Note: the PDK is modified. The flow below ran on ASAP7 with modified .lib files, in which the cells' delays, pin capacitances and power were randomly rescaled. The results are therefore not those of the original ASAP7. The other PDK files (.lef, .gds, wire RC) are unchanged.

### src/rtl/pipe_fetch_stage.sv
// Instruction-fetch stage with PC, word-addressed instruction memory and the
// IF/ID pipeline register. Handles stall, branch redirect and halt.
module pipe_fetch_stage #(
  parameter int unsigned ADDR_W   = 6,
  parameter int unsigned DATA_W   = 32,
  parameter int unsigned RESET_PC = 0,
  parameter logic [5:0]  HALT_OP  = 6'h3F
) (
  input  logic              clk,
  input  logic              rst,
  input  logic              stall,
  input  logic              redirect,
  input  logic [ADDR_W-1:0] redirect_pc,
  input  logic              imem_we,
  input  logic [ADDR_W-1:0] imem_waddr,
  input  logic [DATA_W-1:0] imem_wdata,
  output logic [ADDR_W-1:0] pc,
  output logic [DATA_W-1:0] instr,
  output logic [ADDR_W-1:0] instr_pc,
  output logic              instr_valid,
  output logic              halted
);

  localparam int unsigned DEPTH = 1 << ADDR_W;
  localparam logic [ADDR_W-1:0] PC_INIT = ADDR_W'(RESET_PC);

  typedef enum logic {RUN, HALT} state_t;

  state_t              state, state_n;
  logic [ADDR_W-1:0]   pc_n, instr_pc_n;
  logic [DATA_W-1:0]   instr_n;
  logic                valid_n;
  logic [DATA_W-1:0]   mem [DEPTH];
  logic [DATA_W-1:0]   fetch_word;
  logic [5:0]          opcode;

  // Instruction memory write port; contents survive reset.
  always_ff @(posedge clk) begin
    if (imem_we) mem[imem_waddr] <= imem_wdata;
  end

  // Combinational read at the current PC (sees the pre-write word this cycle).
  assign fetch_word = mem[pc];
  assign opcode     = fetch_word[DATA_W-1 -: 6];
  assign halted     = (state == HALT);

  // State, PC and IF/ID register.
  always_ff @(posedge clk or posedge rst) begin
    if (rst) begin
      state       <= RUN;
      pc          <= PC_INIT;
      instr       <= '0;
      instr_pc    <= '0;
      instr_valid <= 1'b0;
    end else begin
      state       <= state_n;
      pc          <= pc_n;
      instr       <= instr_n;
      instr_pc    <= instr_pc_n;
      instr_valid <= valid_n;
    end
  end

  // Next-state and IF/ID update: redirect beats stall beats normal fetch.
  always_comb begin
    state_n    = state;
    pc_n       = pc;
    instr_n    = instr;
    instr_pc_n = instr_pc;
    valid_n    = instr_valid;
    unique case (state)
      RUN: begin
        if (redirect) begin
          pc_n    = redirect_pc;
          instr_n = '0;
          valid_n = 1'b0;
        end else if (!stall) begin
          instr_n    = fetch_word;
          instr_pc_n = pc;
          valid_n    = 1'b1;
          if (opcode == HALT_OP) state_n = HALT;
          else                   pc_n    = pc + 1'b1;
        end
      end
      HALT: begin
        if (redirect) begin
          pc_n    = redirect_pc;
          instr_n = '0;
          valid_n = 1'b0;
          state_n = RUN;
        end else if (!stall) begin
          instr_n = '0;
          valid_n = 1'b0;
        end
      end
      default: state_n = RUN;
    endcase
  end

endmodule

### config.mk
export PLATFORM = asap7
export DESIGN_NAME = pipe_fetch_stage
export DESIGN_NICKNAME = d
export VERILOG_FILES = /design/src/rtl/pipe_fetch_stage.sv
export SDC_FILE = /design/constraint.sdc
export NUM_CORES = 2
export LEC_CHECK = 0
export BC_NLDM_LIB_FILES = /design/modified/asap7sc7p5t_AO_RVT_FF_nldm_211120.lib /design/modified/asap7sc7p5t_INVBUF_RVT_FF_nldm_220122.lib /design/modified/asap7sc7p5t_OA_RVT_FF_nldm_211120.lib /design/modified/asap7sc7p5t_SIMPLE_RVT_FF_nldm_211120.lib /design/modified/asap7sc7p5t_SEQ_RVT_FF_nldm_220123.lib
export BUFFER_PORTS_ARGS = -buffer_cell BUFx4_ASAP7_75t_R
export CORE_AREA = 2.5 2.5 58.6 58.8
export CORNER = BC
export DETAILED_ROUTE_END_ITERATION = 8
export DIE_AREA = 0 0 61.1 61.3
export SETUP_SLACK_MARGIN = 40.0
export SYNTH_ARGS = -nofsm -noshare
export SYNTH_HDL_FRONTEND = slang
export SYNTH_SLANG_ARGS = --single-unit
### constraint.sdc
# times in ps, capacitances in fF
create_clock -name clk -period 410 [get_ports clk]
set_input_delay 41 -clock clk [delete_from_list [all_inputs] [get_ports clk]]
set_output_delay 41 -clock clk [all_outputs]
set_load 0.5 [all_outputs]
### asap7_excerpts/config.mk
# Some lines of asap7/config.mk
# The design's config.mk overrides what is set with ?=.
export DONT_USE_CELLS          = *x1p*_ASAP7* *xp*_ASAP7*
export DONT_USE_CELLS          += SDF* ICG*
export MIN_ROUTING_LAYER       ?= M2
export MIN_CLK_ROUTING_LAYER   ?= M4
export MAX_ROUTING_LAYER       ?= M7
### asap7_excerpts/tech.lef
# Some lines of asap7/lef/asap7_tech_1x_201209.lef
LAYER M1
  TYPE ROUTING ;
  DIRECTION VERTICAL ;
  PITCH 0.036 ;
  WIDTH 0.018 ;
END M1
LAYER M2
  TYPE ROUTING ;
  DIRECTION HORIZONTAL ;
  WIDTH 0.018 ;
  PITCH 0.045 0.036 ;
END M2
LAYER M3
  TYPE ROUTING ;
  DIRECTION VERTICAL ;
  PITCH 0.036 ;
  WIDTH 0.018 ;
END M3
LAYER M4
  TYPE ROUTING ;
  DIRECTION HORIZONTAL ;
  PITCH 0.048 ;
  WIDTH 0.024 ;
END M4
LAYER M5
  TYPE ROUTING ;
  DIRECTION VERTICAL ;
  PITCH 0.048 ;
  WIDTH 0.024 ;
END M5
LAYER M6
  TYPE ROUTING ;
  DIRECTION HORIZONTAL ;
  PITCH 0.064 ;
  WIDTH 0.032 ;
END M6
LAYER M7
  TYPE ROUTING ;
  DIRECTION VERTICAL ;
  PITCH 0.064 ;
  WIDTH 0.032 ;
  TYPE ROUTING ;
  DIRECTION VERTICAL ;
END M7
# Some lines of asap7/lef/asap7sc7p5t_28_R_1x_220121a.lef
SITE asap7sc7p5t
  CLASS CORE ;
  SIZE 0.054 BY 0.270 ;
END asap7sc7p5t
### asap7_excerpts/setRC.tcl
# Some lines of asap7/setRC.tcl
# Resistance in kohm and capacitance in fF, per um of wire. Final timing uses extracted values instead.
set_layer_rc -layer M2 -resistance 4.62311E-02 -capacitance 1.84542E-01
set_layer_rc -layer M3 -resistance 3.63251E-02 -capacitance 1.53955E-01
set_layer_rc -layer M4 -resistance 2.03083E-02 -capacitance 1.89434E-01
set_layer_rc -layer M5 -resistance 1.93005E-02 -capacitance 1.71593E-01
set_layer_rc -layer M6 -resistance 1.18619E-02 -capacitance 1.76146E-01
set_layer_rc -layer M7 -resistance 1.25311E-02 -capacitance 1.47030E-01
set_wire_rc -signal -resistance 3.23151E-02 -capacitance 1.73323E-01
set_wire_rc -clock -resistance 5.13971E-02 -capacitance 1.44549E-01
### asap7_excerpts/modified/cells.lib
/* modified .lib: these are not the original PDK's values */
/* An excerpt, not the whole library; the values are the modified ones that the flow read. It holds,
   for a selection of cell families, the type with the most total area after synthesis. Some cells
   of the worst setup path after layout are included. Delay tables are given for some arcs of that
   path, cut to the rows and columns near its slews and loads. Where several tables fit an arc's
   edges, the slowest sets its delay; tables that set no delay on this path are left out. Further
   tables are examples, with their first few index points only. All files have the units and
   conditions of the first. Other cells, attributes and tables are omitted. */
/* /design/modified/asap7sc7p5t_AO_RVT_FF_nldm_211120.lib (modified) */
library (asap7sc7p5t_AO_RVT_FF_nldm_211120) {
  delay_model : table_lookup;
  capacitive_load_unit (1,ff);
  leakage_power_unit : "1pW";
  time_unit : "1ps";
  voltage_unit : "1V";
  input_threshold_pct_fall : 50;
  input_threshold_pct_rise : 50;
  nom_voltage : 0.77;
  output_threshold_pct_fall : 50;
  output_threshold_pct_rise : 50;
  slew_lower_threshold_pct_fall : 10;
  slew_lower_threshold_pct_rise : 10;
  slew_upper_threshold_pct_fall : 90;
  slew_upper_threshold_pct_rise : 90;
  lu_table_template (delay_template_7x7_x1) {
    variable_1 : input_net_transition;
    variable_2 : total_output_net_capacitance;
  }
  power_lut_template (power_template_7x7_x1) {
    variable_1 : input_transition_time;
    variable_2 : total_output_net_capacitance;
  }
  cell (AO21x1_ASAP7_75t_R) {
    area : 0.08748;
    leakage_power () {
      value : 87.7562;
    }
    pin (Y) {
      direction : output;
      function : "(A1 * A2) + (B)";
      max_capacitance : 46.08;
      timing () {
        related_pin : "B";
        timing_sense : positive_unate;
        timing_type : combinational;
        when : "(!A1 * A2)";
        cell_fall (delay_template_7x7_x1) {
          index_1 ("5, 10, 20");
          index_2 ("0.72, 1.44");
          values ( \
            "17.2338, 19.7442", \
            "18.5158, 21.0282", \
            "20.9177, 23.4551" \
          );
        }
      }
      internal_power () {
        related_pin : "B";
        when : "(!A1 * !A2)";
        rise_power (power_template_7x7_x1) {
          index_1 ("5, 10, 20");
          index_2 ("0.72, 1.44, 2.88");
          values ( \
            "0.145739, 0.152595, 0.158541", \
            "0.138741, 0.144383, 0.150537", \
            "0.134644, 0.139758, 0.146257" \
          );
        }
      }
    }
    pin (A1) {
      direction : input;
      capacitance : 0.688209;
    }
    pin (A2) {
      direction : input;
      capacitance : 0.703932;
    }
    pin (B) {
      direction : input;
      capacitance : 0.704254;
    }
  }
}
/* /design/modified/asap7sc7p5t_INVBUF_RVT_FF_nldm_220122.lib (modified) */
library (asap7sc7p5t_INVBUF_RVT_FF_nldm_211120) {
  lu_table_template (delay_template_7x7_x1) {
    variable_1 : input_net_transition;
    variable_2 : total_output_net_capacitance;
  }
  cell (BUFx2_ASAP7_75t_R) {
    area : 0.0729;
    leakage_power () {
      value : 121.77;
    }
    pin (Y) {
      direction : output;
      function : "A";
      max_capacitance : 92.16;
    }
    pin (A) {
      direction : input;
      capacitance : 0.565501;
    }
  }
  cell (BUFx6f_ASAP7_75t_R) {
    area : 0.1458;
    pin (Y) {
      direction : output;
      function : "A";
      max_capacitance : 184.32;
      timing () {
        related_pin : "A";
        timing_sense : positive_unate;
        timing_type : combinational;
        cell_fall (delay_template_7x7_x1) {
          index_1 ("20, 40");
          index_2 ("46.08, 92.16");
          values ( \
            "26.8829, 40.9206", \
            "30.5542, 44.5899" \
          );
        }
      }
    }
    pin (A) {
      direction : input;
      capacitance : 1.3065;
    }
  }
  cell (INVx1_ASAP7_75t_R) {
    area : 0.04374;
    leakage_power () {
      value : 52.1859;
    }
    pin (Y) {
      direction : output;
      function : "!A";
      max_capacitance : 46.08;
      timing () {
        related_pin : "A";
        timing_sense : negative_unate;
        timing_type : combinational;
        cell_rise (delay_template_7x7_x1) {
          index_1 ("5, 10, 20");
          index_2 ("0.72, 1.44");
          values ( \
            "6.07471, 8.38454", \
            "7.80342, 10.3514", \
            "10.2499, 13.6344" \
          );
        }
      }
    }
    pin (A) {
      direction : input;
      capacitance : 0.888831;
    }
  }
}
/* /design/modified/asap7sc7p5t_OA_RVT_FF_nldm_211120.lib (modified) */
library (asap7sc7p5t_OA_RVT_FF_nldm_211120) {
  lu_table_template (delay_template_7x7_x1) {
    variable_1 : input_net_transition;
    variable_2 : total_output_net_capacitance;
  }
  cell (OA211x2_ASAP7_75t_R) {
    area : 0.11664;
    leakage_power () {
      value : 124.153;
    }
    pin (Y) {
      direction : output;
      function : "(A1 * B * C) + (A2 * B * C)";
      max_capacitance : 92.16;
    }
    pin (A1) {
      direction : input;
      capacitance : 0.714339;
    }
    pin (A2) {
      direction : input;
      capacitance : 0.752953;
    }
    pin (B) {
      direction : input;
      capacitance : 0.576862;
    }
    pin (C) {
      direction : input;
      capacitance : 0.590385;
    }
  }
  cell (OAI22x1_ASAP7_75t_R) {
    area : 0.1458;
    pin (Y) {
      direction : output;
      function : "(!A1 * !A2) + (!B1 * !B2)";
      max_capacitance : 46.08;
      timing () {
        related_pin : "A1";
        timing_sense : negative_unate;
        timing_type : combinational;
        when : "(!A2 * B1 * !B2)";
        cell_rise (delay_template_7x7_x1) {
          index_1 ("10, 20");
          index_2 ("1.44, 2.88");
          values ( \
            "13.9452, 19.0887", \
            "16.5552, 22.1105" \
          );
        }
      }
    }
    pin (A1) {
      direction : input;
      capacitance : 1.58088;
    }
    pin (A2) {
      direction : input;
      capacitance : 1.76245;
    }
    pin (B1) {
      direction : input;
      capacitance : 1.45779;
    }
    pin (B2) {
      direction : input;
      capacitance : 1.64902;
    }
  }
}
/* /design/modified/asap7sc7p5t_SIMPLE_RVT_FF_nldm_211120.lib (modified) */
library (asap7sc7p5t_SIMPLE_RVT_FF_nldm_250407) {
  lu_table_template (delay_template_7x7) {
    variable_1 : input_net_transition;
    variable_2 : total_output_net_capacitance;
  }
  power_lut_template (power_template_7x7) {
    variable_1 : input_transition_time;
    variable_2 : total_output_net_capacitance;
  }
  cell (AND2x2_ASAP7_75t_R) {
    area : 0.08748;
    cell_leakage_power : 114.237;
    leakage_power () {
      value : 114.237;
    }
    pin (Y) {
      direction : output;
      function : "(A * B)";
      max_capacitance : 92.16;
      timing () {
        related_pin : "A";
        timing_sense : positive_unate;
        timing_type : combinational;
        cell_fall (delay_template_7x7) {
          index_1 ("40, 80");
          index_2 ("1.44, 2.88");
          values ( \
            "23.5767, 25.7923", \
            "30.5876, 32.9881" \
          );
        }
      }
    }
    pin (A) {
      direction : input;
      capacitance : 0.599459;
    }
    pin (B) {
      direction : input;
      capacitance : 0.611632;
    }
  }
  cell (NAND2x1_ASAP7_75t_R) {
    area : 0.08748;
    cell_leakage_power : 132.901;
    leakage_power () {
      value : 132.901;
    }
    pin (Y) {
      direction : output;
      function : "(!A) + (!B)";
      max_capacitance : 46.08;
      timing () {
        related_pin : "A";
        timing_sense : negative_unate;
        timing_type : combinational;
        cell_rise (delay_template_7x7) {
          index_1 ("5, 10");
          index_2 ("0.72, 1.44");
          values ( \
            "5.81621, 7.3179", \
            "7.04549, 8.55615" \
          );
        }
      }
    }
    pin (A) {
      direction : input;
      capacitance : 1.29478;
    }
    pin (B) {
      direction : input;
      capacitance : 1.29666;
    }
  }
  cell (NOR2x1_ASAP7_75t_R) {
    area : 0.08748;
    cell_leakage_power : 53.6713;
    leakage_power () {
      value : 53.6713;
    }
    pin (Y) {
      direction : output;
      function : "(!A * !B)";
      max_capacitance : 46.08;
      timing () {
        related_pin : "A";
        timing_sense : negative_unate;
        timing_type : combinational;
        cell_rise (delay_template_7x7) {
          index_1 ("5, 10");
          index_2 ("0.72, 1.44, 2.88");
          values ( \
            "8.9924, 11.496, 16.3928", \
            "10.6076, 13.1912, 18.1125" \
          );
        }
      }
      internal_power () {
        related_pin : "B";
        rise_power (power_template_7x7) {
          index_1 ("5, 10");
          index_2 ("0.72, 1.44, 2.88");
          values ( \
            "0.437083, 0.447184, 0.455308", \
            "0.425852, 0.434229, 0.445268" \
          );
        }
      }
    }
    pin (A) {
      direction : input;
      capacitance : 1.22017;
    }
    pin (B) {
      direction : input;
      capacitance : 1.23669;
    }
  }
  cell (OR3x1_ASAP7_75t_R) {
    area : 0.08748;
    cell_leakage_power : 123.043;
    leakage_power () {
      value : 123.043;
    }
    pin (Y) {
      direction : output;
      function : "(A) + (B) + (C)";
      max_capacitance : 46.08;
    }
    pin (A) {
      direction : input;
      capacitance : 0.660232;
    }
    pin (B) {
      direction : input;
      capacitance : 0.619319;
    }
    pin (C) {
      direction : input;
      capacitance : 0.652731;
    }
  }
  cell (OR5x1_ASAP7_75t_R) {
    area : 0.11664;
    pin (Y) {
      direction : output;
      function : "(A) + (B) + (C) + (D) + (E)";
      max_capacitance : 46.08;
      timing () {
        related_pin : "C";
        timing_sense : positive_unate;
        timing_type : combinational;
        cell_fall (delay_template_7x7) {
          index_1 ("5, 10, 20, 40");
          index_2 ("0.72, 1.44, 2.88");
          values ( \
            "23.1927, 25.6732, 29.6941", \
            "23.93, 26.409, 30.4273", \
            "25.3298, 27.8067, 31.8231", \
            "27.8776, 30.3969, 34.4421" \
          );
        }
      }
    }
    pin (A) {
      direction : input;
      capacitance : 0.573013;
    }
    pin (B) {
      direction : input;
      capacitance : 0.527703;
    }
    pin (C) {
      direction : input;
      capacitance : 0.525679;
    }
    pin (D) {
      direction : input;
      capacitance : 0.526089;
    }
    pin (E) {
      direction : input;
      capacitance : 0.567265;
    }
  }
  cell (TIEHIx1_ASAP7_75t_R) {
    area : 0.04374;
    cell_leakage_power : 1.34916;
    leakage_power () {
      value : 1.34916;
    }
    pin (H) {
      direction : output;
      function : "1";
    }
  }
}
/* /design/modified/asap7sc7p5t_SEQ_RVT_FF_nldm_220123.lib (modified) */
library (asap7sc7p5t_SEQ_RVT_FF_nldm_220123) {
  lu_table_template (delay_template_7x7) {
    variable_1 : input_net_transition;
    variable_2 : total_output_net_capacitance;
  }
  power_lut_template (passive_power_template_7x1) {
    variable_1 : input_transition_time;
  }
  cell (DFFASRHQNx1_ASAP7_75t_R) {
    area : 0.37908;
    pin (QN) {
      direction : output;
      function : "IQN";
      max_capacitance : 46.08;
      timing () {
        related_pin : "CLK";
        timing_sense : non_unate;
        timing_type : rising_edge;
        cell_fall (delay_template_7x7) {
          index_1 ("10, 20, 40");
          index_2 ("0.72, 1.44, 2.88");
          values ( \
            "34.2491, 37.7801, 43.465", \
            "36.7711, 40.2965, 45.9892", \
            "40.5062, 44.0286, 49.713" \
          );
        }
      }
    }
    pin (CLK) {
      direction : input;
      capacitance : 0.674224;
    }
    pin (D) {
      direction : input;
      capacitance : 0.835395;
    }
    pin (RESETN) {
      direction : input;
      capacitance : 1.0759;
    }
    pin (SETN) {
      direction : input;
      capacitance : 1.56038;
    }
    ff (IQN,IQNN) {
      clear : "!SETN";
      clocked_on : "CLK";
      next_state : "!D";
      preset : "!RESETN";
    }
  }
  cell (DFFHQNx1_ASAP7_75t_R) {
    area : 0.2916;
    leakage_power () {
      value : 188.373;
    }
    pin (QN) {
      direction : output;
      function : "IQN";
      max_capacitance : 46.08;
    }
    pin (CLK) {
      direction : input;
      capacitance : 0.699493;
      internal_power () {
        when : "(!D * !QN)";
        fall_power (passive_power_template_7x1) {
          index_1 ("5, 10");
          values ( \
            "0.729938, 0.724046" \
          );
        }
      }
    }
    pin (D) {
      direction : input;
      capacitance : 0.832609;
    }
    ff (IQN,IQNN) {
      clocked_on : "CLK";
      next_state : "!D";
    }
  }
}
Results with the modified .lib:
# Word level (Yosys, flattened, before mapping)
# Memories as Yosys holds them, arrays and structs flattened.
# Cells that the tools add are included.
dict set report op_classes {
  addsub 1
  eq_ne 5
  n_mux 22
  n_bitwise 3
  reduce_logical 3
}
# operator count
set ops {}
lappend ops {{$mux 32} 4}
lappend ops {{$pmux 32 s2} 1}
lappend ops {{$mux 6} 4}
lappend ops {{$pmux 6 s2} 1}
lappend ops {{$mux 1} 10}
lappend ops {{$ne 3x3->1 const B} 3}
lappend ops {{$add 6x1->6 const B} 1}
lappend ops {{$eq 6x6->1 const B} 1}
lappend ops {{$reduce_and 3->1} 2}
lappend ops {{$pmux 1 s2} 2}
lappend ops {{$not 1->1} 3}
lappend ops {{$ne 2x2->1 const B} 1}
lappend ops {{$reduce_and 2->1} 1}
dict set report totals {
  regBits 46
  mem_bits_rw 2048
  elab_cells 40
  n_memories 1
}
# name depth width rd rd_ports_with_merged_regs write_ports line
set memory_table {}
lappend memory_table {mem 64 32 1 0 1 33} ;# logic [DATA_W-1:0] mem [DEPTH];

# Logic depth before layout (Yosys ltp)
# An unclocked memory read counts as a cell.
dict set report logic_depth {
  ltp_word 6
  ltp_mapped 16
  mapped_depth_nobuf 8
}

# Worst setup path before layout
# Ideal clock, no wire load.
dict set report synth_path {
  path_kind {register to register}
  from {register pc[1]}
  to {register pc[1]}
  arrival_ps 291.5
  required_ps 396.4
  setup_slack_ps 105.0
  path_stages_with_launch 11
  path_buffers 3
  synth_period_minus_slack_ps 305.0
  path_cell_list {DFFASRHQNx1 BUFx3 BUFx4f AND2x2 BUFx3 AO222x2 OA21x2 AO32x1 AOI22x1 AO31x2 OA211x2}
}
dict set report synth_between {
  elab_chain_cells 5
  elab_cells_between_ends 9
  classes_between {add/sub (1); eq/ne (2); mux (4); reduce/logical (1); memory (1)}
}
# item line
set synth_lines {}
lappend synth_lines {{start: declaration} 17} ;# output logic [ADDR_W-1:0] pc,
lappend synth_lines {{start signal: assignment} 57} ;# pc <= pc_n;
lappend synth_lines {{branches (longest 5 deep; another with $mem_v2 64x32)} n/a}
# Several ways; the timed one is not identified. The select of a mux whose other input is x is not followed.
# A chain may end at the register's enable or synchronous reset.

# Worst setup path in the final report
dict set report layout_path {
  from {register pc[0]}
  to {register pc[3]}
}
# The elaborated chain is that of the path after synthesis.

# Cells and area after synthesis, for the excerpt's cell types
# cell_type count area_um2
set synth_cell_usage {}
lappend synth_cell_usage {DFFHQNx1 2048 597.197}
lappend synth_cell_usage {AO21x1 2436 213.101}
lappend synth_cell_usage {NOR2x1 2054 179.684}
lappend synth_cell_usage {BUFx2 1079 78.659}
lappend synth_cell_usage {OA211x2 666 77.682}
lappend synth_cell_usage {NAND2x1 670 58.612}
lappend synth_cell_usage {AND2x2 443 38.754}
lappend synth_cell_usage {OR3x1 443 38.754}
lappend synth_cell_usage {INVx1 709 31.012}
lappend synth_cell_usage {DFFASRHQNx1 46 17.438}
lappend synth_cell_usage {OAI22x1 8 1.166}
lappend synth_cell_usage {BUFx6f 4 0.583}
lappend synth_cell_usage {OR5x1 4 0.467}
lappend synth_cell_usage {TIEHIx1 1 0.044}
lappend synth_cell_usage {{types not in the excerpt (23)} 724 76.283}
lappend synth_cell_usage {total 11335 1409.434}

# Cell delays on the worst setup path of the routed design
# Loads are pin plus wire capacitance. Wire resistance can move a delay away from a plain table lookup.
dict set report layout_path_start {
  path_kind {register to register}
  launch_clock_arrival_ps 76.6
}
# cell_type arc edge_in_out wire_delay_in_ps input_transition_ps output_load_fF arc_delay_ps
set layout_path_arcs {}
lappend layout_path_arcs {DFFASRHQNx1 CLK->QN rise->fall 0.0 12.4 2.68 43.2}
lappend layout_path_arcs {BUFx6f A->Y fall->fall 0.1 23.5 60.75 17.7}
lappend layout_path_arcs {BUFx16f A->Y fall->fall 41.7 131.1 16.91 29.9}
lappend layout_path_arcs {BUFx12f A->Y fall->fall 6.4 23.5 44.64 15.2}
lappend layout_path_arcs {AND2x2 A->Y fall->fall 14.6 48.7 0.80 24.1}
lappend layout_path_arcs {AO21x1 B->Y fall->fall 0.1 6.7 0.63 17.3}
lappend layout_path_arcs {AO22x1 B1->Y fall->fall 0.0 9.4 2.04 26.5}
lappend layout_path_arcs {OAI22x1 A1->Y fall->rise 0.3 17.9 2.40 19.5}
lappend layout_path_arcs {AOI22x1 B1->Y rise->fall 0.6 32.5 5.32 24.2}
lappend layout_path_arcs {AO22x2 A1->Y fall->fall 2.3 43.8 2.80 34.2}
lappend layout_path_arcs {OR5x1 C->Y fall->fall 0.3 14.5 2.06 28.7}
lappend layout_path_arcs {AO33x2 A2->Y fall->fall 0.2 15.2 1.20 35.5}
dict set report layout_path_end {
  arrival_ps 459.3
  required_ps 477.8
  setup_slack_ps 18.5
}

Results with the modified .lib:
==> run summary <==
synth warn - 1
Die Width - 61.1 um
Max FO, Critical Path - 54
total CTS buffers - 134
fillers - 15000
min cycle time layout - 391 ps
R2R Path Start - pc[0]
Die Y - 61.3 um
Clock H-tree levels - 4
ys flop type - DFFHQNx1
R2R cell count - 11
Syn-to-layout area delta - 4.64%
reg2reg end - pc[3]
FFs w/ async S/R, synth - 2.20%
violation count after the first detailed-route iteration - 2119
crit start category - flip-flop
Synth Register Bits - 2094
Final Skew - 9.39 ps
commonest cells after routing, fill and taps aside - AO21x1 (2436), NOR2x1 (2053), DFFHQNx1 (2048)
die area - 3750 um^2
TritonCTS clock tree - done
WP data arrival - 459 ps
drt pass-1 iters - 4
Worst-Margin Slew - 339 ps
Vias - 98200
GRT Overall Usage - 11.4%
Max-Cap Viols - 0
Routed Antenna Nets - 0
flop2flop setup slack - 19 ps
Final Hold Vio Count - 0
Placer Congestion - 0.586
Top Ports - 95
utilization after layout - 47.1%
core area - 3130 um^2
final worst-path cycle share - 95.5%
CTS clk-pin slew, worst paths - 14 ps
fmax - 2550 MHz
hold_sp - imem_wdata[14]
largest net degree at the start of global routing - 94
commonest non-fill, non-tap cell in the layout - AO21x1
share of cells above drive strength 1 - 18.7%
Required @ worst endpoint - 478 ps
RSZ-0062 raised after global routing - yes
PwrDens - 20800 nW/um^2
Fin Setup TNS - 0 ps
Leakage Power - 1.18 uW
initial core utilization - 45.0%
first-pass GRT wire length - 52900 um
post-place setup slack - 31.6 ps
post-synthesis cell area - 1410 um^2
Syn Area/Cell - 0.124 um^2
Rows - 207
CTS Sinks - 2094
Post-Route WL - 37500 um
Via density - 8.44
setup ws final - 18.5 ps
post-synthesis sequential area ratio - 43.6%
Max Root-Sink Buffers - 4
drt drc - 0
# nets final - 11000
Max Slew Vio Count - 25
Register Area - 615 um^2
hold path cells - 2
failing checks - slew limit
Tot Pwr - 30700 uW
Netlist cell types - 37
Overflow after GRT - 0
Setup Viol. Count Final - 0
multi-input logic area - 681 um^2
Worst setup EP type - flip-flop
CP Class - flip-flop to flip-flop
WHS Endpoint - mem[2][14]
DP HPWL - 23100 um
Mapped Cells - 11300
I/O Buffers - 94
slew margin rel. - -5.91%
WL per Instance - 3.22 um
status - complete, but fails checks
worst vdd ir - 7.56 mV
Clk Latency, worst-skew pair - 78 ps
Hold Path Class - input port to flip-flop
vias in the first global route - 83500
Inserted Diodes - 0
root buf cell - BUFx16f
[state kept, by name, indices dropped and copies added (netlist names)]
name         cells
instr_pc         6
pc               6
halted           1
instr           32
instr_valid      1
mem           2048
[stage by stage]
stage	instance area, um^2	hold slack (ps)	instances
3_3_place_gp	1390	41.2	11400
6_report	1470	11.8	11600
5_1_grt	1470	7.35	11600
2_1_floorplan	1410	38.1	11400
3_5_place_dp	1390	40.7	11400
4_1_cts	1470	0.0567	11600
[layer usage]
layer / vias to the layer above / GRT usage [%] / wire length [um]
M6: 2 / 0 / 1
M2: 55400 / 28.7 / 15400
M3: 6016 / 22.8 / 17500
M1: 36500 / - / -
M7: - / 0 / 0
M5: 4 / 1.46 / 636
M4: 372 / 2.44 / 3900
[worst max-delay path, stage by stage (launching register included)]
cell and delay, ps:
DFFASRHQNx1 43, BUFx6f 18, BUFx16f 30, BUFx12f 15
AND2x2 24, AO21x1 17, AO22x1 26, OAI22x1 19
AOI22x1 24, AO22x2 34, OR5x1 29, AO33x2 35
[worst max path at each step]
stage,start,end,slack [ps],cells past startpoint
4_1_cts,pc[0],pc[3],42,11
6_report,pc[0],pc[3],19,11
3_3_place_gp,pc[0],pc[1],35,11
5_1_grt,pc[0],instr[2],22,11
2_1_floorplan,pc[1],pc[1],105,10
3_5_place_dp,pc[0],pc[1],32,11
[repair_timing]
action | 4_1_cts | 5_1_grt
endpoints found under the hold margin | 156 | 0
setup buffers | 6 | 1
pin swaps | 4 | 7
endpoints found under the setup margin | 6 | 27
cloned | 0 | 4
gates resized for setup | 6 | 21
hold buffers | 41 | 0
[synthesized netlist by cell type (all sizes together), types with 16 or more instances]
cell type	number	area share, %
NOR2	2054	13
NAND2	670	4.2
OA21	126	0.91
BUF	1126	5.9
AO22	19	0.18
DFFHQN	2048	42
OAI21	122	1.0
AND3	279	1.7
DFFASRHQN	46	1.2
AO222	16	0.20
AND2	443	2.7
INV	710	2.2
OA211	666	5.5
OR3	443	2.7
AO21	2436	15
[cell families after synthesis]
| family | after synthesis | synth area share (%) |
|---|---|---|
| AND/OR/NAND/NOR | 3937 | 24.5 |
| AO/OA/AOI/OAI | 3467 | 23.8 |
| buffers and inverters | 1836 | 8.12 |
| flip-flops | 2094 | 43.6 |
| other | 1 | 0.00310 |
[final cells by class]
type	instances	share of cell area (%)
Inverter	710	2.13
Tap cell	623	1.23
Clock inverter	24	0.174
Sequential cell	2094	41.7
Tie cell	46	0.136
Timing Repair Buffer	527	3.59
Clock buffer	211	4.92
Multi-Input combinational cell	7404	46.1
[where the power goes]
part / leakage [uW] / total (uW) / switching (uW) / internal (uW)
Sequential: 0.368 / 11700 / 1410 / 10300
Clock: 0.106 / 8500 / 3510 / 4990
Combinational: 0.704 / 10500 / 5270 / 5210
(Power assumes the default switching activity.)
